This run uses the IHP SG13G2 PDK with a modified .lib file. The gates' delay, capacitance and power values were changed, so the results differ from those of the original IHP SG13G2. The other PDK files (.lef, .gds, wire RC) are unchanged.

`config.mk`:
```
export PLATFORM = ihp-sg13g2
export DESIGN_NAME = viterbi_ber_monitor_flat
export DESIGN_NICKNAME = d
export VERILOG_FILES = /design/src/rtl/viterbi_ber_monitor_if.sv /design/src/rtl/viterbi_ber_monitor.sv /design/src/flat_wrapper.sv
export SDC_FILE = /design/constraint.sdc
export NUM_CORES = 1
export LEC_CHECK = 0
export BUFFER_PORTS_ARGS = -buffer_cell sg13g2_buf_1
export CELL_PAD_IN_SITES_DETAIL_PLACEMENT = 0
export CELL_PAD_IN_SITES_GLOBAL_PLACEMENT = 2
export CORE_MARGIN = 17
export CORE_UTILIZATION = 38
export CTS_BUF_LIST = sg13g2_buf_2 sg13g2_buf_4 sg13g2_buf_8
export DETAILED_ROUTE_END_ITERATION = 12
export GPL_TIMING_DRIVEN = 0
export LIB_FILES = /design/modified/sg13g2_stdcell_typ_1p20V_25C.lib
export PLACE_DENSITY = 0.88
export SLEW_MARGIN = 20
export SYNTH_ARGS = -nofsm -noshare
export SYNTH_HDL_FRONTEND = slang
export SYNTH_SLANG_ARGS = --single-unit
```
`constraint.sdc`:
```
create_clock -name clk -period 2.4 [get_ports clk]
set_clock_uncertainty 0.15 [all_clocks]
set_input_delay 0 -clock clk [delete_from_list [all_inputs] [get_ports clk]]
set_output_delay 0 -clock clk [all_outputs]
set_load 0.01 [all_outputs]
```
`src/rtl/viterbi_ber_monitor_if.sv`:
```
// Bus bundle for viterbi_ber_monitor: reference/decoded bit streams, clear, and statistics.
// Window outputs exist only when VITERBI_BER_WINDOW_EN is defined.
interface viterbi_ber_monitor_if #(
    parameter int CNT_W = 16
);
    logic             clear_i;
    logic             ref_valid_i;
    logic             ref_bit_i;
    logic             dec_valid_i;
    logic             dec_bit_i;
    logic [CNT_W-1:0] bit_count_o;
    logic [CNT_W-1:0] err_count_o;
    logic [CNT_W-1:0] burst_count_o;
    logic [CNT_W-1:0] max_burst_o;
    logic             locked_o;
    logic             lost_o;
    logic             ovf_o;
    logic             unf_o;
`ifdef VITERBI_BER_WINDOW_EN
    logic [CNT_W-1:0] win_err_o;
    logic             win_valid_o;
`endif

    modport master (
        output clear_i, ref_valid_i, ref_bit_i, dec_valid_i, dec_bit_i,
        input  bit_count_o, err_count_o, burst_count_o, max_burst_o,
        input  locked_o, lost_o, ovf_o, unf_o
`ifdef VITERBI_BER_WINDOW_EN
        , input win_err_o, win_valid_o
`endif
    );

    modport slave (
        input  clear_i, ref_valid_i, ref_bit_i, dec_valid_i, dec_bit_i,
        output bit_count_o, err_count_o, burst_count_o, max_burst_o,
        output locked_o, lost_o, ovf_o, unf_o
`ifdef VITERBI_BER_WINDOW_EN
        , output win_err_o, win_valid_o
`endif
    );
endinterface

```
`src/rtl/viterbi_ber_monitor.sv`:
```
// Viterbi receive-side BER monitor: reference FIFO, 1-cycle compare, saturating stats, sync FSM.
// Optional per-window error count is enabled with VITERBI_BER_WINDOW_EN.
module viterbi_ber_monitor #(
    parameter int DEPTH       = 64,
    parameter int CNT_W       = 16,
    parameter int LOSS_THRESH = 8,
    parameter int WINDOW      = 256
) (
    input logic                 clk,
    input logic                 rst,
    viterbi_ber_monitor_if.slave bus
);
    localparam int AW = $clog2(DEPTH);
    localparam logic [1:0] IDLE  = 2'd0;
    localparam logic [1:0] TRACK = 2'd1;
    localparam logic [1:0] LOST  = 2'd2;
    localparam logic [CNT_W-1:0] THRESH = CNT_W'(LOSS_THRESH);

    if (DEPTH != (1 << AW) || WINDOW < 1 || LOSS_THRESH < 1) begin : g_bad_param
        $error("viterbi_ber_monitor: illegal parameter value");
    end

    function automatic logic [CNT_W-1:0] sat_inc(input logic [CNT_W-1:0] v);
        return (v == '1) ? v : v + 1'b1;
    endfunction

    logic [DEPTH-1:0] mem;
    logic [AW:0]      wr_ptr, rd_ptr;
    logic             empty, full, pop, push;

    logic             cmp_vld, cmp_err;
    logic [CNT_W-1:0] bit_cnt, err_cnt, burst_cnt, max_burst;
    logic [CNT_W-1:0] run, good;
    logic [CNT_W-1:0] run_inc, good_inc;
    logic [1:0]       state;
    logic             lost, ovf, unf;

    assign empty = (wr_ptr == rd_ptr);
    assign full  = (wr_ptr[AW] != rd_ptr[AW]) &&
                   (wr_ptr[AW-1:0] == rd_ptr[AW-1:0]);
    assign pop   = bus.dec_valid_i && !empty;
    // A full FIFO still accepts a push when the head leaves in the same cycle
    assign push  = bus.ref_valid_i && (!full || pop);

    assign run_inc  = sat_inc(run);
    assign good_inc = sat_inc(good);

    always_ff @(posedge clk) begin
        if (push)
            mem[wr_ptr[AW-1:0]] <= bus.ref_bit_i;
    end

    always_ff @(posedge clk or posedge rst) begin
        if (rst) begin
            wr_ptr    <= '0;
            rd_ptr    <= '0;
            cmp_vld   <= 1'b0;
            cmp_err   <= 1'b0;
            bit_cnt   <= '0;
            err_cnt   <= '0;
            burst_cnt <= '0;
            max_burst <= '0;
            run       <= '0;
            good      <= '0;
            state     <= IDLE;
            lost      <= 1'b0;
            ovf       <= 1'b0;
            unf       <= 1'b0;
        end else if (bus.clear_i) begin
            wr_ptr    <= '0;
            rd_ptr    <= '0;
            cmp_vld   <= 1'b0;
            cmp_err   <= 1'b0;
            bit_cnt   <= '0;
            err_cnt   <= '0;
            burst_cnt <= '0;
            max_burst <= '0;
            run       <= '0;
            good      <= '0;
            state     <= IDLE;
            lost      <= 1'b0;
            ovf       <= 1'b0;
            unf       <= 1'b0;
        end else begin
            if (push)
                wr_ptr <= wr_ptr + 1'b1;
            if (pop)
                rd_ptr <= rd_ptr + 1'b1;
            if (bus.ref_valid_i && full && !pop)
                ovf <= 1'b1;
            if (bus.dec_valid_i && empty)
                unf <= 1'b1;

            cmp_vld <= pop;
            cmp_err <= mem[rd_ptr[AW-1:0]] ^ bus.dec_bit_i;

            if (cmp_vld) begin
                bit_cnt <= sat_inc(bit_cnt);
                if (cmp_err) begin
                    err_cnt <= sat_inc(err_cnt);
                    run     <= run_inc;
                    good    <= '0;
                    if (run == '0)
                        burst_cnt <= sat_inc(burst_cnt);
                    if (run_inc > max_burst)
                        max_burst <= run_inc;
                end else begin
                    run  <= '0;
                    good <= good_inc;
                end

                unique case (state)
                    IDLE: state <= TRACK;
                    TRACK: begin
                        if (cmp_err && run_inc >= THRESH) begin
                            state <= LOST;
                            lost  <= 1'b1;
                        end
                    end
                    LOST: begin
                        if (!cmp_err && good_inc >= THRESH)
                            state <= TRACK;
                    end
                    default: state <= IDLE;
                endcase
            end
        end
    end

    assign bus.bit_count_o   = bit_cnt;
    assign bus.err_count_o   = err_cnt;
    assign bus.burst_count_o = burst_cnt;
    assign bus.max_burst_o   = max_burst;
    assign bus.locked_o      = (state == TRACK);
    assign bus.lost_o        = lost;
    assign bus.ovf_o         = ovf;
    assign bus.unf_o         = unf;

`ifdef VITERBI_BER_WINDOW_EN
    localparam int WW = $clog2(WINDOW) + 1;

    logic [WW-1:0]    win_cnt;
    logic [CNT_W-1:0] win_acc, win_acc_nxt, win_err;
    logic             win_valid;

    assign win_acc_nxt = cmp_err ? sat_inc(win_acc) : win_acc;

    always_ff @(posedge clk or posedge rst) begin
        if (rst) begin
            win_cnt   <= '0;
            win_acc   <= '0;
            win_err   <= '0;
            win_valid <= 1'b0;
        end else if (bus.clear_i) begin
            win_cnt   <= '0;
            win_acc   <= '0;
            win_err   <= '0;
            win_valid <= 1'b0;
        end else begin
            win_valid <= 1'b0;
            if (cmp_vld) begin
                if (win_cnt == WW'(WINDOW - 1)) begin
                    win_err   <= win_acc_nxt;
                    win_valid <= 1'b1;
                    win_cnt   <= '0;
                    win_acc   <= '0;
                end else begin
                    win_cnt <= win_cnt + 1'b1;
                    win_acc <= win_acc_nxt;
                end
            end
        end
    end

    assign bus.win_err_o   = win_err;
    assign bus.win_valid_o = win_valid;
`endif
endmodule

```
`src/flat_wrapper.sv`:
```
// flat-port wrapper written by rule: the top's interface ports become plain ports
module viterbi_ber_monitor_flat 
#(
    parameter int DEPTH       = 64,
    parameter int CNT_W       = 16,
    parameter int LOSS_THRESH = 8,
    parameter int WINDOW      = 256
)
  (clk, rst, bus_clear_i, bus_ref_valid_i, bus_ref_bit_i, bus_dec_valid_i, bus_dec_bit_i, bus_bit_count_o, bus_err_count_o, bus_burst_count_o, bus_max_burst_o, bus_locked_o, bus_lost_o, bus_ovf_o, bus_unf_o);
  viterbi_ber_monitor_if #(.CNT_W(CNT_W)) bus_i ();
  input logic clk;
  input logic rst;
  input wire logic [$bits(bus_i.clear_i)-1:0] bus_clear_i;
  input wire logic [$bits(bus_i.ref_valid_i)-1:0] bus_ref_valid_i;
  input wire logic [$bits(bus_i.ref_bit_i)-1:0] bus_ref_bit_i;
  input wire logic [$bits(bus_i.dec_valid_i)-1:0] bus_dec_valid_i;
  input wire logic [$bits(bus_i.dec_bit_i)-1:0] bus_dec_bit_i;
  output wire logic [$bits(bus_i.bit_count_o)-1:0] bus_bit_count_o;
  output wire logic [$bits(bus_i.err_count_o)-1:0] bus_err_count_o;
  output wire logic [$bits(bus_i.burst_count_o)-1:0] bus_burst_count_o;
  output wire logic [$bits(bus_i.max_burst_o)-1:0] bus_max_burst_o;
  output wire logic [$bits(bus_i.locked_o)-1:0] bus_locked_o;
  output wire logic [$bits(bus_i.lost_o)-1:0] bus_lost_o;
  output wire logic [$bits(bus_i.ovf_o)-1:0] bus_ovf_o;
  output wire logic [$bits(bus_i.unf_o)-1:0] bus_unf_o;
  assign bus_i.clear_i = bus_clear_i;
  assign bus_i.ref_valid_i = bus_ref_valid_i;
  assign bus_i.ref_bit_i = bus_ref_bit_i;
  assign bus_i.dec_valid_i = bus_dec_valid_i;
  assign bus_i.dec_bit_i = bus_dec_bit_i;
  assign bus_bit_count_o = bus_i.bit_count_o;
  assign bus_err_count_o = bus_i.err_count_o;
  assign bus_burst_count_o = bus_i.burst_count_o;
  assign bus_max_burst_o = bus_i.max_burst_o;
  assign bus_locked_o = bus_i.locked_o;
  assign bus_lost_o = bus_i.lost_o;
  assign bus_ovf_o = bus_i.ovf_o;
  assign bus_unf_o = bus_i.unf_o;
  viterbi_ber_monitor #(.DEPTH(DEPTH), .CNT_W(CNT_W), .LOSS_THRESH(LOSS_THRESH), .WINDOW(WINDOW)) u_core (.clk(clk), .rst(rst), .bus(bus_i));
endmodule
```
`ihp-sg13g2_excerpts/config.mk`:
```
# Some lines of ihp-sg13g2/config.mk
# A value set with ?= is a default, which the design's own settings replace.
export DONT_USE_CELLS += \
sg13g2_lgcp_1 \
sg13g2_sighold \
sg13g2_slgcp_1 \
sg13g2_dfrbp_2
export IO_PLACER_V ?= Metal2
export IO_PLACER_H ?= Metal3
export CORE_MARGIN ?= 17.5
export PLACE_DENSITY ?= 0.65
export MIN_ROUTING_LAYER    ?= Metal2
export MAX_ROUTING_LAYER    ?= Metal5
```
`ihp-sg13g2_excerpts/tech.lef`:
```
# Some lines of ihp-sg13g2/lef/sg13g2_tech.lef
LAYER Metal2
  TYPE ROUTING ;
  DIRECTION VERTICAL ;
  PITCH 0.48 ;
  WIDTH 0.20 ;
END Metal2
LAYER Metal3
  TYPE ROUTING ;
  DIRECTION HORIZONTAL ;
  PITCH 0.42 ;
  WIDTH 0.20 ;
END Metal3
LAYER Metal4
  TYPE ROUTING ;
  DIRECTION VERTICAL ;
  PITCH 0.48 ;
  WIDTH 0.20 ;
END Metal4
LAYER Metal5
  TYPE ROUTING ;
  DIRECTION HORIZONTAL ;
  PITCH 0.42 ;
  WIDTH 0.20 ;
END Metal5
# Some lines of ihp-sg13g2/lef/sg13g2_stdcell.lef
SITE CoreSite
  CLASS CORE ;
  SIZE 0.48 BY 3.78 ;
END CoreSite
```
`ihp-sg13g2_excerpts/setRC.tcl`:
```
# Some lines of ihp-sg13g2/setRC.tcl
# kohm/um and pF/um, for estimates until the routed wires are extracted.
set_layer_rc -layer Metal2 -resistance 2.53519E-03 -capacitance 1.69121E-04
set_layer_rc -layer Metal3 -resistance 1.54329E-03 -capacitance 1.82832E-04
set_layer_rc -layer Metal4 -resistance 6.31424E-04 -capacitance 1.66454E-04
set_layer_rc -layer Metal5 -resistance 6.84051E-04 -capacitance 8.57431E-05
set_wire_rc -signal -resistance 2.07259E-03 -capacitance 1.73072E-04
set_wire_rc -clock -resistance 2.48603E-03 -capacitance 1.44812E-04
```
`ihp-sg13g2_excerpts/modified/cells.lib`:
```
/* Modified .lib (not the original IHP SG13G2 values) */
/* Excerpt of the modified library that the flow read. Cells: for some kinds of gate, the type with
   the most instances after synthesis (run 1). It also covers part of the worst setup path after
   layout (run 1). Delay tables are given for some arcs of that path, cut to the rows and columns
   near its slews and loads. The other tables are samples, cut to their first index points.
   Everything else is left out. */
/* /design/modified/sg13g2_stdcell_typ_1p20V_25C.lib (modified) */
library (sg13g2_stdcell_typ_1p20V_25C) {
  delay_model : table_lookup;
  capacitive_load_unit (1,pf);
  leakage_power_unit : "1pW";
  time_unit : "1ns";
  voltage_unit : "1V";
  nom_voltage : 1.2;
  power_lut_template (POWER_7x7ds1) {
    variable_1 : input_transition_time;
    variable_2 : total_output_net_capacitance;
  }
  lu_table_template (TIMING_DELAY_7x7ds1) {
    variable_1 : input_net_transition;
    variable_2 : total_output_net_capacitance;
  }
  power_lut_template (passive_POWER_7x1ds1) {
    variable_1 : input_transition_time;
  }
  cell (sg13g2_a21oi_1) {
    area : 9.072;
    cell_leakage_power : 277.034;
    pin (Y) {
      direction : "output";
      function : "!((A1*A2)+B1)";
      max_capacitance : 0.3;
      timing () {
        related_pin : "A1";
        timing_sense : negative_unate;
        timing_type : combinational;
        cell_rise (TIMING_DELAY_7x7ds1) {
          index_1 ("0.0186, 0.0966, 0.174");
          index_2 ("0.001, 0.0234, 0.039");
          values ( \
            "0.0614524, 0.234101, 0.352044", \
            "0.0951686, 0.276622, 0.395121", \
            "0.113625, 0.312372, 0.432379" \
          );
        }
      }
    }
    pin (A1) {
      direction : "input";
      capacitance : 0.00235086;
    }
    pin (A2) {
      direction : "input";
      capacitance : 0.0023786;
    }
    pin (B1) {
      direction : "input";
      capacitance : 0.00224507;
    }
  }
  cell (sg13g2_and2_1) {
    area : 9.072;
    cell_leakage_power : 177.517;
    pin (X) {
      direction : "output";
      function : "(A*B)";
      max_capacitance : 0.3;
    }
    pin (A) {
      direction : "input";
      capacitance : 0.0021866;
    }
    pin (B) {
      direction : "input";
      capacitance : 0.00218106;
    }
  }
  cell (sg13g2_and4_1) {
    area : 14.5152;
    pin (X) {
      direction : "output";
      function : "(A*B*C*D)";
      max_capacitance : 0.3;
      timing () {
        related_pin : "A";
        timing_sense : positive_unate;
        timing_type : combinational;
        cell_rise (TIMING_DELAY_7x7ds1) {
          index_1 ("0.0186, 0.0966");
          index_2 ("0.001, 0.0234");
          values ( \
            "0.185466, 0.320539", \
            "0.234492, 0.370683" \
          );
        }
      }
    }
    pin (A) {
      direction : "input";
      capacitance : 0.002038;
    }
    pin (B) {
      direction : "input";
      capacitance : 0.00214638;
    }
    pin (C) {
      direction : "input";
      capacitance : 0.00214242;
    }
    pin (D) {
      direction : "input";
      capacitance : 0.00214927;
    }
  }
  cell (sg13g2_buf_1) {
    area : 7.2576;
    cell_leakage_power : 178.714;
    pin (X) {
      direction : "output";
      function : "A";
      max_capacitance : 0.3;
    }
    pin (A) {
      direction : "input";
      capacitance : 0.00226339;
    }
  }
  cell (sg13g2_buf_2) {
    area : 9.072;
    pin (X) {
      direction : "output";
      function : "A";
      max_capacitance : 0.6;
      timing () {
        related_pin : "A";
        timing_sense : positive_unate;
        timing_type : combinational;
        cell_rise (TIMING_DELAY_7x7ds1) {
          index_1 ("0.0186, 0.0966, 0.174");
          index_2 ("0.001, 0.0468");
          values ( \
            "0.058311, 0.13125", \
            "0.0972487, 0.171312", \
            "0.122442, 0.198046" \
          );
        }
      }
    }
    pin (A) {
      direction : "input";
      capacitance : 0.00261926;
    }
  }
  cell (sg13g2_dfrbpq_1) {
    area : 48.9888;
    cell_leakage_power : 571.778;
    pin (Q) {
      direction : "output";
      function : "IQ";
      max_capacitance : 0.3;
      timing () {
        related_pin : "CLK";
        timing_sense : non_unate;
        timing_type : rising_edge;
        cell_rise (TIMING_DELAY_7x7ds1) {
          index_1 ("0.0186, 0.0966");
          index_2 ("0.001, 0.0234, 0.039");
          values ( \
            "0.171943, 0.243712, 0.291359", \
            "0.213271, 0.285672, 0.333447" \
          );
        }
      }
    }
    pin (CLK) {
      direction : "input";
      capacitance : 0.00235423;
      internal_power () {
        rise_power (passive_POWER_7x1ds1) {
          index_1 ("0.0186, 0.0966, 0.174");
          values ( \
            "0.00938978, 0.00906142, 0.00908386" \
          );
        }
      }
    }
    pin (D) {
      direction : "input";
      capacitance : 0.00120668;
    }
    pin (RESET_B) {
      direction : "input";
      capacitance : 0.00432366;
    }
    ff (IQ,IQN) {
      clear : "RESET_B'";
      clocked_on : "CLK";
      next_state : "D";
    }
  }
  cell (sg13g2_inv_1) {
    area : 5.4432;
    cell_leakage_power : 124.116;
    pin (Y) {
      direction : "output";
      function : "!(A)";
      max_capacitance : 0.3;
      timing () {
        related_pin : "A";
        timing_sense : negative_unate;
        timing_type : combinational;
        cell_rise (TIMING_DELAY_7x7ds1) {
          index_1 ("0.0186, 0.0966");
          index_2 ("0.001, 0.0234, 0.039");
          values ( \
            "0.0273511, 0.112913, 0.170422", \
            "0.0529784, 0.169414, 0.229215" \
          );
        }
      }
    }
    pin (A) {
      direction : "input";
      capacitance : 0.00249468;
    }
  }
  cell (sg13g2_mux2_1) {
    area : 18.144;
    cell_leakage_power : 512.385;
    pin (X) {
      direction : "output";
      function : "(!S*A0)+(S*A1)";
      max_capacitance : 0.3;
      timing () {
        related_pin : "A0";
        timing_sense : positive_unate;
        timing_type : combinational;
        cell_rise (TIMING_DELAY_7x7ds1) {
          index_1 ("0.0186, 0.0966, 0.174");
          index_2 ("0.001, 0.0234, 0.039");
          values ( \
            "0.0707639, 0.134018, 0.173778", \
            "0.102573, 0.166126, 0.205972", \
            "0.12422, 0.188572, 0.228546" \
          );
        }
      }
      internal_power () {
        related_pin : "S";
        rise_power (POWER_7x7ds1) {
          index_1 ("0.0186, 0.0966, 0.174");
          index_2 ("0.001, 0.0234");
          values ( \
            "0.00553683, 0.005769", \
            "0.00548111, 0.00570151", \
            "0.00546208, 0.00563929" \
          );
        }
      }
    }
    pin (A0) {
      direction : "input";
      capacitance : 0.00241908;
    }
    pin (A1) {
      direction : "input";
      capacitance : 0.00250961;
    }
    pin (S) {
      direction : "input";
      capacitance : 0.00439377;
    }
  }
  cell (sg13g2_nand2_1) {
    area : 7.2576;
    cell_leakage_power : 116.181;
    pin (Y) {
      direction : "output";
      function : "!(A*B)";
      max_capacitance : 0.3;
    }
    pin (A) {
      direction : "input";
      capacitance : 0.00225103;
    }
    pin (B) {
      direction : "input";
      capacitance : 0.00232293;
    }
  }
  cell (sg13g2_nand4_1) {
    area : 10.8864;
    pin (Y) {
      direction : "output";
      function : "!(A*B*C*D)";
      max_capacitance : 0.3;
      timing () {
        related_pin : "C";
        timing_sense : negative_unate;
        timing_type : combinational;
        cell_fall (TIMING_DELAY_7x7ds1) {
          index_1 ("0.0186, 0.0966");
          index_2 ("0.001, 0.0234");
          values ( \
            "0.0720626, 0.233974", \
            "0.0954044, 0.261263" \
          );
        }
      }
    }
    pin (A) {
      direction : "input";
      capacitance : 0.0022394;
    }
    pin (B) {
      direction : "input";
      capacitance : 0.00234807;
    }
    pin (C) {
      direction : "input";
      capacitance : 0.00236267;
    }
    pin (D) {
      direction : "input";
      capacitance : 0.00233949;
    }
  }
  cell (sg13g2_nor2_1) {
    area : 7.2576;
    cell_leakage_power : 110.288;
    pin (Y) {
      direction : "output";
      function : "!(A+B)";
      max_capacitance : 0.3;
      internal_power () {
        related_pin : "B";
        rise_power (POWER_7x7ds1) {
          index_1 ("0.0186, 0.0966");
          index_2 ("0.001, 0.0234");
          values ( \
            "0.00167468, 0.00198792", \
            "0.00161214, 0.00179802" \
          );
        }
      }
    }
    pin (A) {
      direction : "input";
      capacitance : 0.00240214;
    }
    pin (B) {
      direction : "input";
      capacitance : 0.00230606;
    }
  }
  cell (sg13g2_nor4_2) {
    area : 21.7728;
    pin (Y) {
      direction : "output";
      function : "!(A+B+C+D)";
      max_capacitance : 0.6;
      timing () {
        related_pin : "A";
        timing_sense : negative_unate;
        timing_type : combinational;
        cell_rise (TIMING_DELAY_7x7ds1) {
          index_1 ("0.0966, 0.174");
          index_2 ("0.001, 0.0468");
          values ( \
            "0.129827, 0.391514", \
            "0.145648, 0.410071" \
          );
        }
      }
    }
    pin (A) {
      direction : "input";
      capacitance : 0.00454952;
    }
    pin (B) {
      direction : "input";
      capacitance : 0.00451656;
    }
    pin (C) {
      direction : "input";
      capacitance : 0.00448093;
    }
    pin (D) {
      direction : "input";
      capacitance : 0.00437184;
    }
  }
  cell (sg13g2_o21ai_1) {
    area : 9.072;
    cell_leakage_power : 302.67;
    pin (Y) {
      direction : "output";
      function : "!((A1+A2)*B1)";
      max_capacitance : 0.3;
      timing () {
        related_pin : "A1";
        timing_sense : negative_unate;
        timing_type : combinational;
        cell_rise (TIMING_DELAY_7x7ds1) {
          index_1 ("0.0186, 0.0966");
          index_2 ("0.001, 0.0234");
          values ( \
            "0.0922413, 0.308605", \
            "0.131581, 0.353324" \
          );
        }
      }
    }
    pin (A1) {
      direction : "input";
      capacitance : 0.00296696;
    }
    pin (A2) {
      direction : "input";
      capacitance : 0.00293973;
    }
    pin (B1) {
      direction : "input";
      capacitance : 0.00282447;
    }
  }
  cell (sg13g2_or2_1) {
    area : 9.072;
    cell_leakage_power : 164.3;
    pin (X) {
      direction : "output";
      function : "(A+B)";
      max_capacitance : 0.3;
    }
    pin (A) {
      direction : "input";
      capacitance : 0.00254281;
    }
    pin (B) {
      direction : "input";
      capacitance : 0.00236603;
    }
  }
  cell (sg13g2_or4_1) {
    area : 14.5152;
    pin (X) {
      direction : "output";
      function : "(A+B+C+D)";
      max_capacitance : 0.3;
      timing () {
        related_pin : "D";
        timing_sense : positive_unate;
        timing_type : combinational;
        cell_fall (TIMING_DELAY_7x7ds1) {
          index_1 ("0.0186, 0.0966");
          index_2 ("0.001, 0.0234, 0.039");
          values ( \
            "0.227962, 0.368451, 0.436323", \
            "0.269853, 0.410916, 0.478172" \
          );
        }
      }
    }
    pin (A) {
      direction : "input";
      capacitance : 0.00266549;
    }
    pin (B) {
      direction : "input";
      capacitance : 0.00257206;
    }
    pin (C) {
      direction : "input";
      capacitance : 0.00253832;
    }
    pin (D) {
      direction : "input";
      capacitance : 0.00245376;
    }
  }
  cell (sg13g2_tiehi) {
    area : 7.2576;
    cell_leakage_power : 66.776;
    pin (L_HI) {
      direction : "output";
      function : "1";
    }
  }
  cell (sg13g2_xor2_1) {
    area : 14.5152;
    cell_leakage_power : 404.749;
    pin (X) {
      direction : "output";
      function : "(A^B)";
      max_capacitance : 0.3;
      timing () {
        related_pin : "A";
        timing_sense : non_unate;
        timing_type : combinational;
        cell_rise (TIMING_DELAY_7x7ds1) {
          index_1 ("0.0186, 0.0966, 0.174");
          index_2 ("0.001, 0.0234, 0.039");
          values ( \
            "0.0916129, 0.297441, 0.438411", \
            "0.13625, 0.349077, 0.490506", \
            "0.163566, 0.392543, 0.535156" \
          );
        }
      }
    }
    pin (A) {
      direction : "input";
      capacitance : 0.00448131;
    }
    pin (B) {
      direction : "input";
      capacitance : 0.00400578;
    }
  }
}
```
(results with the modified .lib)
Word-level counts from Yosys, hierarchy flattened
Index checks and enable logic that the tools add are counted.
{ "totals": {"regBits": 181, "input_bits": 7, "out_inout_bits": 68, "elab_cells": 124} }
{ "classes": {"addsub": 7, "n_lt_le_gt_ge": 6, "n_eq_ne": 15, "mux": 48, "n_bitwise": 1, "n_reduce_logical": 32} }
{ "ops": {"columns": ["op", "n"], "rows": [
  ["two-way mux 16 bit", 24],
  ["adder 16 x 1 -> 16 bit (second input constant)", 5],
  ["== test 16 bit (second input constant)", 5],
  ["bitwise mux 64 bit", 1],
  [">= comparator 16 x 4 -> 1 bit (second input constant)", 2],
  ["two-way mux 7 bit", 4],
  ["nonzero test 2 bit", 10],
  ["greater-than comparator 16 bit", 1],
  ["zero test 16 bit", 1],
  ["adder 7 x 1 -> 7 bit (second input constant)", 2],
  ["< comparator 6 x 7 -> 1 bit (second input constant)", 2],
  ["two-way mux 1 bit", 12],
  ["AND reduction 3 bit", 4],
  ["logical AND 1 bit", 9],
  ["two-way mux 2 bit", 4],
  ["== test 7 bit", 1],
  ["binary-select mux 1 bit (select 6 bit)", 1],
  ["demux 1 bit (select 6 bit)", 1],
  ["== test 6 bit", 1],
  [">= comparator 6 x 1 -> 1 bit (second input constant)", 1],
  ["inequality test 2 bit (second input constant)", 3],
  ["inequality test 3 x 2 -> 1 bit (second input constant)", 2],
  ["case mux 2 bit (3 select lines)", 1],
  ["zero test 1 bit", 4],
  ["other kinds (8)", 8]
]} }

Longest topological paths before layout
Gate-level depths: netlist (run 1).
{ "depth": {"ltp_word": 8, "depth_mapped": 16} }

Worst setup path before layout (run 1)
No wires, ideal clock.
{ "synth_timing": {"path_type": "register -> register", "start": "register u_core.run[3]", "end": "register u_core.max_burst[1] (netlist: u_core.bus.max_burst_o[1])", "arrival_time_ns": 2.200, "required_ns": 2.104, "slack_ns": -0.096, "stages_incl_launch_ff": 16, "path_buffers": 6, "synth_period_minus_slack_ns": 2.496, "path_cell_list": "dfrbpq_1 > buf_16 > and4_1 > buf_4 > and2_1 > buf_2 > or4_1 > and3_1 > buf_2 > or4_1 > nor4_2 > nor3_2 > and2_2 > buf_8 > buf_16 > o21ai_1"} }
{ "synth_between": {"elab_chain_len": 6, "elab_cells_between_ends": 10} }
{ "synth_rtl": {"columns": ["item", "line_no", "text"], "rows": [
  ["start: declaration", "viterbi_ber_monitor.sv:33", "logic [CNT_W-1:0] run, good;"],
  ["start signal: assignment", "viterbi_ber_monitor.sv:101", "run <= run_inc;"],
  ["branches (longest 1 deep; another with adder 16 x 1 -> 16 bit)", null, null],
  ["two-way mux 16 bit *", "viterbi_ber_monitor.sv:24", "return (v == '1) ? v : v + 1'b1;"],
  ["branches (longest 4 deep; another with greater-than comparator 16 bit)", null, null],
  ["end signal: assignment", "viterbi_ber_monitor.sv:106", "max_burst <= run_inc;"],
  ["end: declaration", "viterbi_ber_monitor.sv:32", "logic [CNT_W-1:0] bit_cnt, err_cnt, burst_cnt, max_burst;"]
]} }
Mark *: on every way between the ends. The select of a mux whose other input is x is not followed.
A chain may end at the register's enable or synchronous reset.

Worst setup path after layout (run 1)
{ "layout_timing": {"start": "register u_core.run[2]", "end": "register u_core.max_burst[15] (netlist: u_core.bus.max_burst_o[15])"} }
{ "layout_between": {"elab_chain_len": 6, "elab_cells_between_ends": 10} }
{ "layout_rtl": {"columns": ["item", "line_no"], "rows": [
  ["adder 16 x 1 -> 16 bit / == test 16 bit (equally long branches)", "viterbi_ber_monitor.sv:24"],
  ["two-way mux 16 bit *", "viterbi_ber_monitor.sv:24"],
  ["branches (longest 4 deep; another with greater-than comparator 16 bit)", null]
]} }
Marked as above.

Use of the excerpt's cells after synthesis (run 1)
{ "synth_cells_by_type": {"columns": ["cell", "n", "total_area_um2"], "rows": [
  ["dfrbpq_1", 181, 8867.0],
  ["nor2_1", 167, 1212.0],
  ["nand2_1", 92, 667.7],
  ["mux2_1", 86, 1560.4],
  ["buf_1", 82, 595.1],
  ["o21ai_1", 77, 698.5],
  ["a21oi_1", 62, 562.5],
  ["inv_1", 60, 326.6],
  ["xor2_1", 37, 537.1],
  ["nand4_1", 29, 315.7],
  ["and2_1", 21, 190.5],
  ["buf_2", 11, 99.8],
  ["and4_1", 9, 130.6],
  ["or2_1", 8, 72.6],
  ["or4_1", 5, 72.6],
  ["nor4_2", 4, 87.1],
  ["tiehi", 1, 7.3],
  ["other types (22)", 255, 3252.5],
  ["all cells", 1187, 19255.5]
]} }

Worst setup path after layout (run 1), arc by arc
With extracted wires. A load is pins plus wire; the timer also models wire resistance, so a delay can differ from the table's value at that load.
{ "layout_path_start": {"path_type": "register -> register", "launch_clk_at_ns": 0.3236} }
{ "layout_path_arcs": {"columns": ["cell", "arc", "edges", "input_wire_delay_ns", "in_slew_ns", "fanout", "load_pF", "cell_delay_ns", "out_arrival_ns"], "rows": [
  ["dfrbpq_1", "CLK->Q", "rise->rise", 0.0000, 0.0340, 1, 0.0090, 0.2057, 0.5294],
  ["buf_8", "A->X", "rise->rise", 0.0000, 0.0509, 3, 0.0146, 0.0799, 0.6093],
  ["and4_1", "A->X", "rise->rise", 0.0003, 0.0231, 1, 0.0100, 0.2428, 0.8524],
  ["buf_8", "A->X", "rise->rise", 0.0001, 0.1040, 4, 0.0456, 0.1180, 0.9705],
  ["buf_1", "A->X", "rise->rise", 0.0008, 0.0395, 1, 0.0053, 0.0742, 1.0455],
  ["and2_2", "A->X", "rise->rise", 0.0000, 0.0329, 2, 0.0088, 0.1661, 1.2117],
  ["buf_2", "A->X", "rise->rise", 0.0001, 0.0596, 3, 0.0114, 0.0954, 1.3071],
  ["nand4_1", "C->Y", "rise->fall", 0.0001, 0.0367, 1, 0.0032, 0.0934, 1.4006],
  ["and3_1", "C->X", "fall->fall", 0.0000, 0.0819, 1, 0.0112, 0.2074, 1.6080],
  ["buf_2", "A->X", "fall->fall", 0.0002, 0.0750, 4, 0.0167, 0.1129, 1.7211],
  ["or4_1", "D->X", "fall->fall", 0.0002, 0.0403, 1, 0.0137, 0.3191, 2.0404],
  ["nor4_2", "A->Y", "fall->rise", 0.0002, 0.1239, 2, 0.0081, 0.1763, 2.2170],
  ["nor3_2", "C->Y", "rise->fall", 0.0001, 0.1310, 1, 0.0041, 0.0515, 2.2686],
  ["and2_2", "A->X", "fall->fall", 0.0000, 0.0535, 1, 0.0090, 0.1598, 2.4284],
  ["buf_8", "A->X", "fall->fall", 0.0001, 0.0480, 2, 0.0284, 0.0900, 2.5185],
  ["buf_16", "A->X", "fall->fall", 0.0009, 0.0276, 2, 0.0200, 0.0736, 2.5930],
  ["buf_16", "A->X", "fall->fall", 0.0001, 0.0208, 8, 0.0611, 0.0771, 2.6702],
  ["o21ai_1", "A1->Y", "fall->rise", 0.0032, 0.0281, 1, 0.0033, 0.1190, 2.7924]
]} }
{ "layout_capture": {"arrival_time_ns": 2.7925, "required_ns": 2.4139, "slack_ns": -0.3785} }

(results with the modified .lib)
==> results of run 1 <==
[synth_stat cells (2+ instances only)]
cell | count | area share
sg13g2_mux2_1 | 86 | 0.081
sg13g2_a21oi_1 | 62 | 0.029
sg13g2_nand3_1 | 49 | 0.023
sg13g2_buf_16 | 4 | 0.0094
sg13g2_nor3_2 | 2 | 0.0017
sg13g2_nand2_1 | 92 | 0.035
sg13g2_xnor2_1 | 34 | 0.026
sg13g2_buf_1 | 82 | 0.031
sg13g2_nor4_1 | 14 | 0.0079
sg13g2_dfrbpq_1 | 181 | 0.46
sg13g2_nor3_1 | 31 | 0.015
sg13g2_or3_1 | 3 | 0.0020
sg13g2_mux4_1 | 9 | 0.018
sg13g2_nand3b_1 | 6 | 0.0040
sg13g2_or2_1 | 8 | 0.0038
sg13g2_buf_4 | 8 | 0.0060
sg13g2_buf_8 | 3 | 0.0037
sg13g2_a221oi_1 | 10 | 0.0075
sg13g2_nand2b_1 | 13 | 0.0061
sg13g2_or4_1 | 5 | 0.0038
sg13g2_o21ai_1 | 77 | 0.036
sg13g2_nor4_2 | 4 | 0.0045
sg13g2_nor2_1 | 167 | 0.063
sg13g2_nor2b_1 | 21 | 0.0099
sg13g2_a22oi_1 | 20 | 0.011
sg13g2_and2_1 | 21 | 0.0099
sg13g2_xor2_1 | 37 | 0.028
sg13g2_nand4_1 | 29 | 0.016
sg13g2_buf_2 | 11 | 0.0052
sg13g2_and3_1 | 8 | 0.0053
sg13g2_inv_1 | 60 | 0.017
sg13g2_and4_1 | 9 | 0.0068
sg13g2_a21o_1 | 15 | 0.0099
[worst max-delay path: stages, from the launching register on]
cell             delay, ns
sg13g2_dfrbpq_1       0.21
sg13g2_buf_8          0.08
sg13g2_and4_1         0.24
sg13g2_buf_8          0.12
sg13g2_buf_1          0.07
sg13g2_and2_2         0.17
sg13g2_buf_2          0.10
sg13g2_nand4_1        0.09
sg13g2_and3_1         0.21
sg13g2_buf_2          0.11
sg13g2_or4_1          0.32
sg13g2_nor4_2         0.18
sg13g2_nor3_2         0.05
sg13g2_and2_2         0.16
sg13g2_buf_8          0.09
sg13g2_buf_16         0.07
sg13g2_buf_16         0.08
sg13g2_o21ai_1        0.12
[registers in the layout (all words and copies together), names as in the netlist, 2 cells and up]
name                      count
u_core.mem                   64
u_core.bus.bit_count_o       16
u_core.bus.burst_count_o     16
u_core.bus.err_count_o       16
u_core.bus.max_burst_o       16
u_core.good                  16
u_core.run                   16
u_core.rd_ptr                 7
u_core.wr_ptr                 7
u_core.state                  2
[layout by cell type (no fill, tap or decap), types with 9 or more instances in the layout]
cell,netlist,routed
sg13g2_a21o_1,15,14
sg13g2_a21oi_1,62,60
sg13g2_a221oi_1,10,10
sg13g2_a22oi_1,20,20
sg13g2_and2_1,21,19
sg13g2_and4_1,9,9
sg13g2_buf_1,82,258
sg13g2_buf_2,11,29
sg13g2_buf_4,8,14
sg13g2_buf_8,3,65
sg13g2_dfrbpq_1,181,175
sg13g2_inv_1,60,70
sg13g2_mux2_1,86,84
sg13g2_mux4_1,9,9
sg13g2_nand2_1,92,88
sg13g2_nand2b_1,13,13
sg13g2_nand3_1,49,49
sg13g2_nand4_1,29,29
sg13g2_nor2_1,167,166
sg13g2_nor2b_1,21,20
sg13g2_nor3_1,31,28
sg13g2_nor4_1,14,11
sg13g2_o21ai_1,77,77
sg13g2_tiehi,1,64
sg13g2_xnor2_1,34,34
sg13g2_xor2_1,37,37
[cell type report]
cell class | count | area [µm²]
plain buffers | 102 | 1030
clock buffers | 49 | 1160
tie cells | 64 | 464
clock inverters | 11 | 59.9
inverters | 60 | 328
flip-flops and latches | 181 | 8880
multi-input cells | 837 | 9090
repair buffers | 228 | 2080
fillers | 2957 | 27000
[stage by stage]
stage,cell area (µm²),std cells,hold WS [ns],setup TNS [ns]
CTS,22700,1507,0.150,-4.83
global route,23100,1532,0.160,-7.57
global placement,20300,1323,0.0896,-5.46
detailed placement,20800,1398,0.0851,-13.27
floorplan,19700,1250,-0.0163,-0.0827
finish,23100,1532,0.171,-5.72
[timing repair]
item	4_1_cts	5_1_grt
hold buffers	7	0
gates resized for setup	49	47
pin swaps	42	48
setup endpoints to repair	27	49
endpoints found under the hold margin	16	0
setup buffers	44	32
[routing by layer]
layer,up-vias,wire length [µm]
Metal3,245,19600
Metal2,4239,21800
Metal1,4811,-
Metal5,-,21
Metal4,6,1430
[logic make-up (layout without fill, tap and decap cells)]
logic type	Yosys count	in the layout	share of synthesized area
other	1	64	0.000377
AOI/OAI and AO/OA	185	185	0.0949
and+or+nand+nor	486	486	0.220
buffers and inverters	168	450	0.0722
xor gates and xnor gates	71	71	0.0535
DFF	181	181	0.460
muxes	95	95	0.0988
[power by group]
part | internal [mW] | switching, mW | total (mW)
Clock | 0.815 | 0.908 | 1.73
Sequential | 3.56 | 0.0284 | 3.59
Combinational | 0.119 | 0.273 | 0.392
Total | 4.50 | 1.21 | 5.71
[final timing paths]
| path | start | end | slack, ns | cells after the start |
|---|---|---|---|---|
| worst max-delay path | u_core.run[2] | u_core.bus.max_burst_o[15] | -0.38 | 17 |
| worst min-delay path | u_core.mem[8] | u_core.mem[8] | 0.17 | 1 |
| worst max register to register | u_core.run[2] | u_core.bus.max_burst_o[15] | -0.38 | 17 |
| worst min register to register | u_core.mem[8] | u_core.mem[8] | 0.17 | 1 |
| max in group asynchronous | rst | u_core.wr_ptr[5] | 1.04 | 7 |
| min in group asynchronous | rst | u_core.run[14] | 0.40 | 4 |
==> summary.log, run 1 <==
INFO  run_status     status=complete, but fails checks
INFO  run_status     violations=fanout limit, setup timing
INFO  placed_design  dp_hpwl=30.9mm
INFO  routing        ant_nets=0
INFO  cells_and_area number_of_nets_at_the_end_of_the_flow=1,530
INFO  routing        total_wire_length=42.8mm
INFO  placed_design  dp_worst_setup_slack=-0.920ns
INFO  pwr            p_per_area=247nW/µm²
INFO  die            ioPinCount=75
INFO  hold_path      hold_class=flop to flop
INFO  grt            overflow=0
INFO  die            die_area=67,100µm²
INFO  critical_path  maximum_fanout_along_the_worst_path=8
INFO  timing         max_slew_headroom=0.858
INFO  routing        first_iter_violations=497
INFO  cts            cts_root_buf=sg13g2_buf_8
INFO  timing         postLayoutSetupSlackWorst=-0.379ns
INFO  routing        drtPass1Iterations=5
INFO  run            maxCapViolations=0
INFO  critical_path  cp.required=2.41ns
INFO  timing         hold_viol=0
INFO  routing        count_of_vias_placed_by_the_detailed_router=9,301
INFO  logic_synthesis synth_cell_types=39
INFO  cts            cts.clk_slew.worst_paths=0.03ns
INFO  grt            grt.busiest_layer=Metal2
INFO  cts            insertion_delay=0.32ns
INFO  grt            grt_max_degree=17
INFO  grt            metal2_usage=0.201
INFO  cts            cts_num_sinks=181
INFO  timing         max_freq=360MHz
INFO  logic_synthesis yosys_warnings=1
INFO  logic_synthesis ys_seq_elements=181
INFO  die            initial_utilization=0.384
INFO  cts            cts_tree=built
INFO  logic_synthesis synth_sequential_area_ratio=0.460
INFO  routing        remaining_drc_errors=0
INFO  cells_and_area n_diodes=0
INFO  grt            grt_util_all_layers=0.0838
INFO  timing         setup_viol=16
INFO  critical_path  worst_setup_path_start_kind=flop
INFO  logic_synthesis synth_top_flop_cell=sg13g2_dfrbpq_1
INFO  cells_and_area fin_util=0.461
INFO  grt            antenna_found_initial=0
INFO  timing         drv_fanout=1
INFO  die            fp.dieH=259µm
INFO  timing         finalMaxSlewViolations=0
INFO  cts            clock_tree.htree_level_count=5
INFO  placed_design  finalWeightedCongestion=0.507
INFO  pwr            static-leakage-power=2210nW
INFO  placed_design  numPortBuffers=73
INFO  critical_path  crit_type=flop to flop
INFO  grt            via_count_of_the_first_global_routing_pass=9,530
INFO  routing        drt-vias-per-instance=6.07
INFO  timing         worst-slew-pin-transition=0.355ns
INFO  logic_synthesis synth_area=19,300µm²
INFO  cells_and_area area_growth_syn_to_layout=19.8%
INFO  timing         min_period_over_period=1.16
INFO  timing         shortest_period_the_worst_path_allows=2.78ns
INFO  pwr            vdd_ir_drop_max=0.00310V
INFO  die            design.core.area=50,100µm²
INFO  cts            cts.path.max_buffers=3
INFO  grt            metal4_usage=0.000904
INFO  cts            cts_inserted_buffers=49
INFO  grt            grtUsagemetal3=0.140
INFO  die            floorplan.die.width=259µm
INFO  pwr            post-layout-total-power=5.71mW
INFO  grt            grt_pass1_wl=65.6mm
INFO  die            tapcell.inserted=0
INFO  die            floorplan.rows=59
INFO  routing        route.detailed.wl_per_inst=27.9µm
INFO  timing         rsz0062_at_grt=true
INFO  logic_synthesis synthCells=1,187
INFO  critical_path  critical_path_arrival=2.79ns
INFO  cells_and_area drive_above_1_share=0.0986
INFO  logic_synthesis synthesis.area_per_instance=16.2µm²
INFO  critical_path  timing.critical_path.to_type=flop
(Power assumes the default switching activity.)
==> inputs of run 2 (changes only) <==
RECOVER_POWER = 100   (was default)
(results with the modified .lib)
==> run 2 against run 1 <==
The flow still finishes with violations (fanout limit, setup timing). Clock power is essentially flat. First-iteration DRC count grew 4.0%. Utilization shrank 0.080 points. Via count shrank 0.40%. Power is essentially flat. Maximum frequency grew 0.18%. Die area is the same. Critical path depth is the same. Final area shrank 0.17%. Count of clock-buffer cells in the layout is the same. Cell count is the same. Register-to-register slack is essentially flat. Critical path type unchanged. Highest routed layer is now Metal4.
==> summary.log, run 2 (synthesized netlist as in run 1, its figures left out) <==
INFO  grt            grt_max_degree=17
INFO  die            tapcell.inserted=0
INFO  die            floorplan.die.width=259µm
INFO  die            fp.dieH=259µm
INFO  pwr            combPwrFrac=0.069
INFO  critical_path  regToRegStartpoint=u_core.run[2]
INFO  die            floorplan.rows=59
INFO  die            initial_utilization=0.384
INFO  timing         min_period_over_period=1.16
INFO  cells_and_area area_growth_syn_to_layout=19.6%
INFO  pwr            switching_share=0.212
INFO  placed_design  finalWeightedCongestion=0.507
INFO  cells_and_area layoutNonFillerInstCount=1,532
INFO  critical_path  cp.required=2.42ns
INFO  cts            insertion_delay=0.32ns
INFO  critical_path  crit_type=flop to flop
INFO  placed_design  placed_cells_incl_taps=1,398
INFO  cts            cts_root_buf=sg13g2_buf_8
INFO  critical_path  reg2reg_depth=17
INFO  critical_path  worstReg2RegEnd=u_core.bus.max_burst_o[12]
INFO  placed_design  dp_hpwl=30.9mm
INFO  hold_path      hold_class=flop to flop
INFO  timing         max_slew_headroom=0.859
INFO  timing         rsz0062_at_grt=true
INFO  placed_design  dp_worst_setup_slack=-0.920ns
INFO  grt            metal2_usage=0.201
INFO  cells_and_area largest_register_ffs=64
INFO  timing         max_freq=361MHz
INFO  critical_path  maximum_fanout_along_the_worst_path=6
INFO  cts            cts.clk_slew.worst_paths=0.03ns
INFO  die            ioPinCount=75
INFO  hold_path      timing.hold.worst_endpoint=u_core.mem[8]
INFO  timing         worst_hold_slack=0.172ns
INFO  cells_and_area fin_util=0.460
INFO  timing         setup_viol=16
INFO  cells_and_area final_cell_area=23,000µm²
INFO  die            design.core.area=50,100µm²
INFO  run_status     violations=fanout limit, setup timing
INFO  timing         worst-slew-pin-transition=0.354ns
INFO  critical_path  reg2reg_setup_slack=-0.37ns
INFO  cells_and_area final_common_cell=sg13g2_buf_1
INFO  pwr            clockPowerShare=0.302
INFO  grt            grt.busiest_layer=Metal2
INFO  routing        route.detailed.wl_per_inst=27.9µm
INFO  routing        count_of_vias_placed_by_the_detailed_router=9,264
INFO  placed_design  dpl_cell_area=20,800µm²
INFO  hold_path      hold_depth=1
INFO  pwr            p_per_area=248nW/µm²
INFO  pwr            static-leakage-power=2210nW
INFO  critical_path  critical_path_arrival=2.79ns
INFO  critical_path  cp-startpoint=u_core.run[2]
INFO  routing        drt-vias-per-instance=6.05
INFO  cts            clock_tree.htree_level_count=5
INFO  cells_and_area n_diodes=0
INFO  cts            cts_tree=built
INFO  critical_path  worst_setup_path_start_kind=flop
INFO  timing         total_negative_slack_for_setup_checks=-5.68ns
INFO  pwr            power_frac_seq=0.629
INFO  grt            grt_pass1_wl=65.6mm
INFO  cts            cts_num_sinks=181
INFO  grt            antenna_found_initial=0
INFO  timing         postLayoutSetupSlackWorst=-0.374ns
INFO  cells_and_area layout.cells.most_common_list=263 x sg13g2_buf_1, 175 x sg13g2_dfrbpq_1, 166 x sg13g2_nor2_1
INFO  run            maxCapViolations=0
INFO  hold_path      hold_path_startpoint=u_core.mem[8]
INFO  pwr            post-layout-total-power=5.71mW
INFO  grt            overflow=0
INFO  timing         shortest_period_the_worst_path_allows=2.77ns
INFO  cts            cts.path.max_buffers=3
INFO  pwr            p_int=4.50mW
INFO  routing        first_iter_violations=517
INFO  die            die_area=67,100µm²
INFO  grt            grt_util_all_layers=0.0838
INFO  routing        drtPass1Iterations=4
INFO  placed_design  numPortBuffers=73
INFO  cts            cts_inserted_buffers=49
INFO  grt            metal4_usage=0.000904
INFO  pwr            vdd_ir_drop_max=0.00310V
INFO  cells_and_area drive_above_1_share=0.0927
INFO  routing        ant_nets=0
INFO  cells_and_area number_of_nets_at_the_end_of_the_flow=1,530
INFO  routing        remaining_drc_errors=0
INFO  run_status     status=complete, but fails checks
INFO  pwr            p_sw=1.21mW
INFO  grt            via_count_of_the_first_global_routing_pass=9,530
INFO  critical_path  timing.critical_path.to_type=flop
INFO  timing         finalMaxSlewViolations=0
INFO  routing        total_wire_length=42.7mm
INFO  timing         hold_viol=0
INFO  grt            grtUsagemetal3=0.140
INFO  timing         drv_fanout=1
run 2: worst max-delay path, stage by stage (launching register included):
cell	delay (ns)
sg13g2_dfrbpq_1	0.21
sg13g2_buf_8	0.08
sg13g2_and4_1	0.25
sg13g2_buf_8	0.12
sg13g2_buf_1	0.08
sg13g2_and2_2	0.17
sg13g2_buf_2	0.10
sg13g2_nand4_1	0.10
sg13g2_and3_1	0.21
sg13g2_buf_2	0.11
sg13g2_or4_1	0.31
sg13g2_nor4_2	0.18
sg13g2_nor3_2	0.05
sg13g2_and2_2	0.16
sg13g2_buf_8	0.09
sg13g2_buf_1	0.08
sg13g2_buf_8	0.09
sg13g2_o21ai_1	0.11
run 2: final cells by class:
class | count | area, µm²
clock inverter | 11 | 59.9
tie | 64 | 464
fill | 2966 | 27100
multi-input combinational | 837 | 9070
buffer | 102 | 1010
clock buffer | 49 | 1160
timing repair buffer | 228 | 2070
sequential | 181 | 8880
inverter | 60 | 327
run 2: how the worst max path moves through the flow:
| stage | end | slack, ns |
|---|---|---|
| 2_1_floorplan | u_core.bus.max_burst_o[1] | -0.009 |
| 3_3_place_gp | u_core.bus.max_burst_o[5] | -0.37 |
| 3_5_place_dp | u_core.bus.max_burst_o[0] | -0.92 |
| 4_1_cts | u_core.bus.max_burst_o[15] | -0.33 |
| 5_1_grt | u_core.bus.max_burst_o[15] | -0.51 |
| 6_report | u_core.bus.max_burst_o[12] | -0.37 |
run 2: layer usage:
layer,up-vias,part of all wire,wire length (µm)
Metal5,-,0,0
Metal2,4220,0.51,22000
Metal4,0,0.030,1270
Metal3,235,0.46,19500
Metal1,4809,-,-
run 2: power groups by stage:
stage	Sequential, mW	Combinational [mW]	Clock (mW)
5_1_grt	3.60	0.447	1.89
6_report	3.59	0.391	1.72
3_3_place_gp	3.63	0.354	0
2_1_floorplan	3.62	0.232	0
3_5_place_dp	3.62	0.381	0
4_1_cts	3.59	0.393	1.76
run 2: what timing repair did:
item / in CTS / in global routing
setup endpoints to repair: 27 / 49
hold endpoints to repair: 16 / 0
pin swaps: 42 / 48
hold buffers: 7 / 0
gates resized for setup: 49 / 47
setup buffers: 44 / 32
==> inputs of run 3 (changes only) <==
CORE_UTILIZATION = 42   (was 38)
PLACE_DENSITY = 0.92   (was 0.88)
SLEW_MARGIN = 0   (was 20)
clock period = 3.1 ns   (was 2.4 ns; I/O delays follow)
(results with the modified .lib)
==> run 3 against run 2 <==
The run ends with fanout limit unresolved. Worst hold slack gained 0.0013 ns. Sequential power decreased by 23%. Utilization up 3.6 points. Worst setup slack improved by 0.47 ns. Flip-flop and latch count is the same. Combinational power decreased by 25%. Count of clock-buffer cells in the layout is the same. Register-to-register slack gained 0.47 ns. Critical path depth up 3. Sequential share of layout area up 1.1 points. Power shrank 23%. Largest power group unchanged.
==> summary.log, run 3 (synthesized netlist as in run 1, its figures left out) <==
INFO  run_status     status=complete, but fails checks
INFO  run_status     violations=fanout limit
INFO  routing        drtPass1Iterations=4
INFO  critical_path  timing.critical_path.to_type=flop
INFO  die            ioPinCount=75
INFO  critical_path  crit_type=flop to flop
INFO  timing         max_freq=333MHz
INFO  placed_design  dp_worst_setup_slack=-0.321ns
INFO  critical_path  timing.critical_path.slowest_stage_cell=sg13g2_a221oi_1
INFO  cts            cts_tree=built
INFO  placed_design  dpl_cell_area=20,800µm²
INFO  die            design.core.area=45,200µm²
INFO  cells_and_area number_of_nets_at_the_end_of_the_flow=1,486
INFO  pwr            p_sw=0.907mW
INFO  cts            cts.path.max_buffers=3
INFO  timing         rsz0062_at_grt=false
INFO  die            floorplan.die.width=248µm
INFO  timing         shortest_period_the_worst_path_allows=3.01ns
INFO  pwr            post-layout-total-power=4.39mW
INFO  cells_and_area drive_above_1_share=0.0726
INFO  cts            cts_num_sinks=181
INFO  critical_path  critical_path.max_stage_delay=0.25ns
INFO  critical_path  worst_setup_path_start_kind=flop
INFO  cts            cts.clk_slew.worst_paths=0.03ns
INFO  grt            grt_util_all_layers=0.0870
INFO  critical_path  cp.required=3.14ns
INFO  timing         postLayoutSetupSlackWorst=0.0932ns
INFO  pwr            switching_share=0.207
INFO  cells_and_area layout.cells.most_common_list=239 x sg13g2_buf_1, 179 x sg13g2_dfrbpq_1, 167 x sg13g2_nor2_1
INFO  cts            cts_root_buf=sg13g2_buf_8
INFO  cells_and_area largest_register_ffs=64
INFO  cells_and_area layout.filler_cells=2,642
INFO  timing         setup_viol=0
INFO  timing         max_slew_headroom=0.808
INFO  cts            clock_tree.htree_level_count=5
INFO  pwr            combPwrFrac=0.067
INFO  hold_path      hold_class=flop to flop
INFO  pwr            power_frac_seq=0.634
INFO  routing        route.detailed.wl_per_inst=27.2µm
INFO  cells_and_area n_diodes=0
INFO  critical_path  worstPathCellList=buf_16 > buf_8 > nand4_1 > buf_4 > buf_16 > buf_8 > nor4_2 > buf_1 > mux2_2 > or2_1 > a221oi_1 > a21oi_1 > buf_1 > nand3_1 > buf_4 > and2_2 > buf_8 > buf_16 > buf_4 > mux2_1
INFO  critical_path  critical-path-top-delay-family=buffers and inverters
INFO  grt            grt_pass1_wl=63.2mm
INFO  grt            overflow=0
INFO  grt            grt_max_degree=17
INFO  grt            antenna_found_initial=0
INFO  run            maxCapViolations=0
INFO  placed_design  numPortBuffers=73
INFO  cells_and_area area_growth_syn_to_layout=16.3%
INFO  pwr            vdd_ir_drop_max=0.00430V
INFO  cells_and_area final_common_cell=sg13g2_buf_1
INFO  die            initial_utilization=0.426
INFO  timing         finalMaxSlewViolations=0
INFO  die            die_area=61,600µm²
INFO  routing        ant_nets=0
INFO  pwr            p_per_area=196nW/µm²
INFO  timing         hold_viol=0
INFO  pwr            p_int=3.48mW
INFO  routing        first_iter_violations=424
INFO  critical_path  critical_path_arrival=3.05ns
INFO  routing        total_wire_length=40.5mm
INFO  routing        remaining_drc_errors=0
INFO  routing        count_of_vias_placed_by_the_detailed_router=9,020
INFO  grt            via_count_of_the_first_global_routing_pass=9,401
INFO  timing         min_period_over_period=0.970
INFO  cts            insertion_delay=0.32ns
INFO  die            floorplan.rows=56
INFO  timing         drv_fanout=1
INFO  timing         worst-slew-pin-transition=0.481ns
INFO  die            fp.dieH=248µm
INFO  critical_path  maximum_fanout_along_the_worst_path=8
INFO  die            tapcell.inserted=0
INFO  cells_and_area final_cell_area=22,400µm²
INFO  cts            cts_inserted_buffers=49
INFO  placed_design  finalWeightedCongestion=0.522
INFO  placed_design  dp_hpwl=30.2mm
INFO  pwr            static-leakage-power=1870nW
INFO  pwr            clockPowerShare=0.299
INFO  routing        drt-vias-per-instance=6.06
INFO  critical_path  crit_buf_inv=11
## run 3: changes by cell type in the layout (fill, tap and decap cells not counted), sizes merged
| cell | previous run | this run |
|---|---|---|
| buf | 372 | 328 |
## run 3: worst paths after layout
| path | from | to | slack [ns] | cells past startpoint |
|---|---|---|---|---|
| setup / recovery | u_core.run[1] | u_core.bus.max_burst_o[0] | 0.09 | 20 |
| hold / removal | u_core.mem[56] | u_core.mem[56] | 0.17 | 1 |
| setup reg to reg | u_core.run[1] | u_core.bus.max_burst_o[0] | 0.09 | 20 |
| hold reg to reg | u_core.mem[56] | u_core.mem[56] | 0.17 | 1 |
| max in group asynchronous | rst | u_core.bus.max_burst_o[5] | 1.92 | 6 |
| min in group asynchronous | rst | u_core.run[9] | 0.37 | 4 |
## run 3: layout make-up
cell class / count / area [µm²] / area share
buffer: 108 / 1070 / 0.0476
sequential: 181 / 8870 / 0.396
inverter: 60 / 327 / 0.0146
tie: 64 / 464 / 0.0207
clock inverter: 11 / 59.9 / 0.00267
multi-input combinational: 837 / 9020 / 0.403
clock buffer: 49 / 1160 / 0.0516
timing repair buffer: 178 / 1430 / 0.0640
## run 3: metrics by stage
| stage | cells | utilization | hold WS [ns] | setup TNS (ns) |
|---|---|---|---|---|
| 4_1_cts | 1480 | 0.492 | 0.168 | 0 |
| 3_5_place_dp | 1399 | 0.460 | 0.0936 | -2.67 |
| 6_report | 1488 | 0.495 | 0.173 | 0 |
| 5_1_grt | 1488 | 0.495 | 0.185 | 0 |
| 3_3_place_gp | 1323 | 0.448 | 0.0923 | -84.92 |
| 2_1_floorplan | 1250 | - | -0.0163 | 0 |
## run 3: timing repair
action                                  CTS  global route
hold buffers                              7             0
gates resized for setup                  11            18
gates cloned                              0             0
setup buffers                            14             9
endpoints found under the hold margin    12             0
endpoints found under the setup margin   10            11
pin swaps                                 8            15
## run 3: routing by layer
| metal | track usage | wire length, µm |
|---|---|---|
| Metal2 | 0.208 | 20600 |
| Metal3 | 0.145 | 18700 |
| Metal4 | 0.00198 | 1190 |
| Metal5 | 0 | 0 |
## run 3: power by group through the flow
stage               clock (mW)  combinational [mW]  sequential [mW]
CTS                       1.33               0.296             2.78
global route              1.43               0.339             2.78
floorplan                    0               0.179             2.81
finish                    1.31               0.293             2.78
detailed placement           0               0.290             2.81
global placement             0               0.271             2.82
## run 3: worst register-to-register path: cells and delay by family (launching register included)
kind	cells	stage delay, ns
compound gates	2	0.44
mux	2	0.34
buf+inv	11	1.06
flops	1	0.22
simple gates	5	0.65
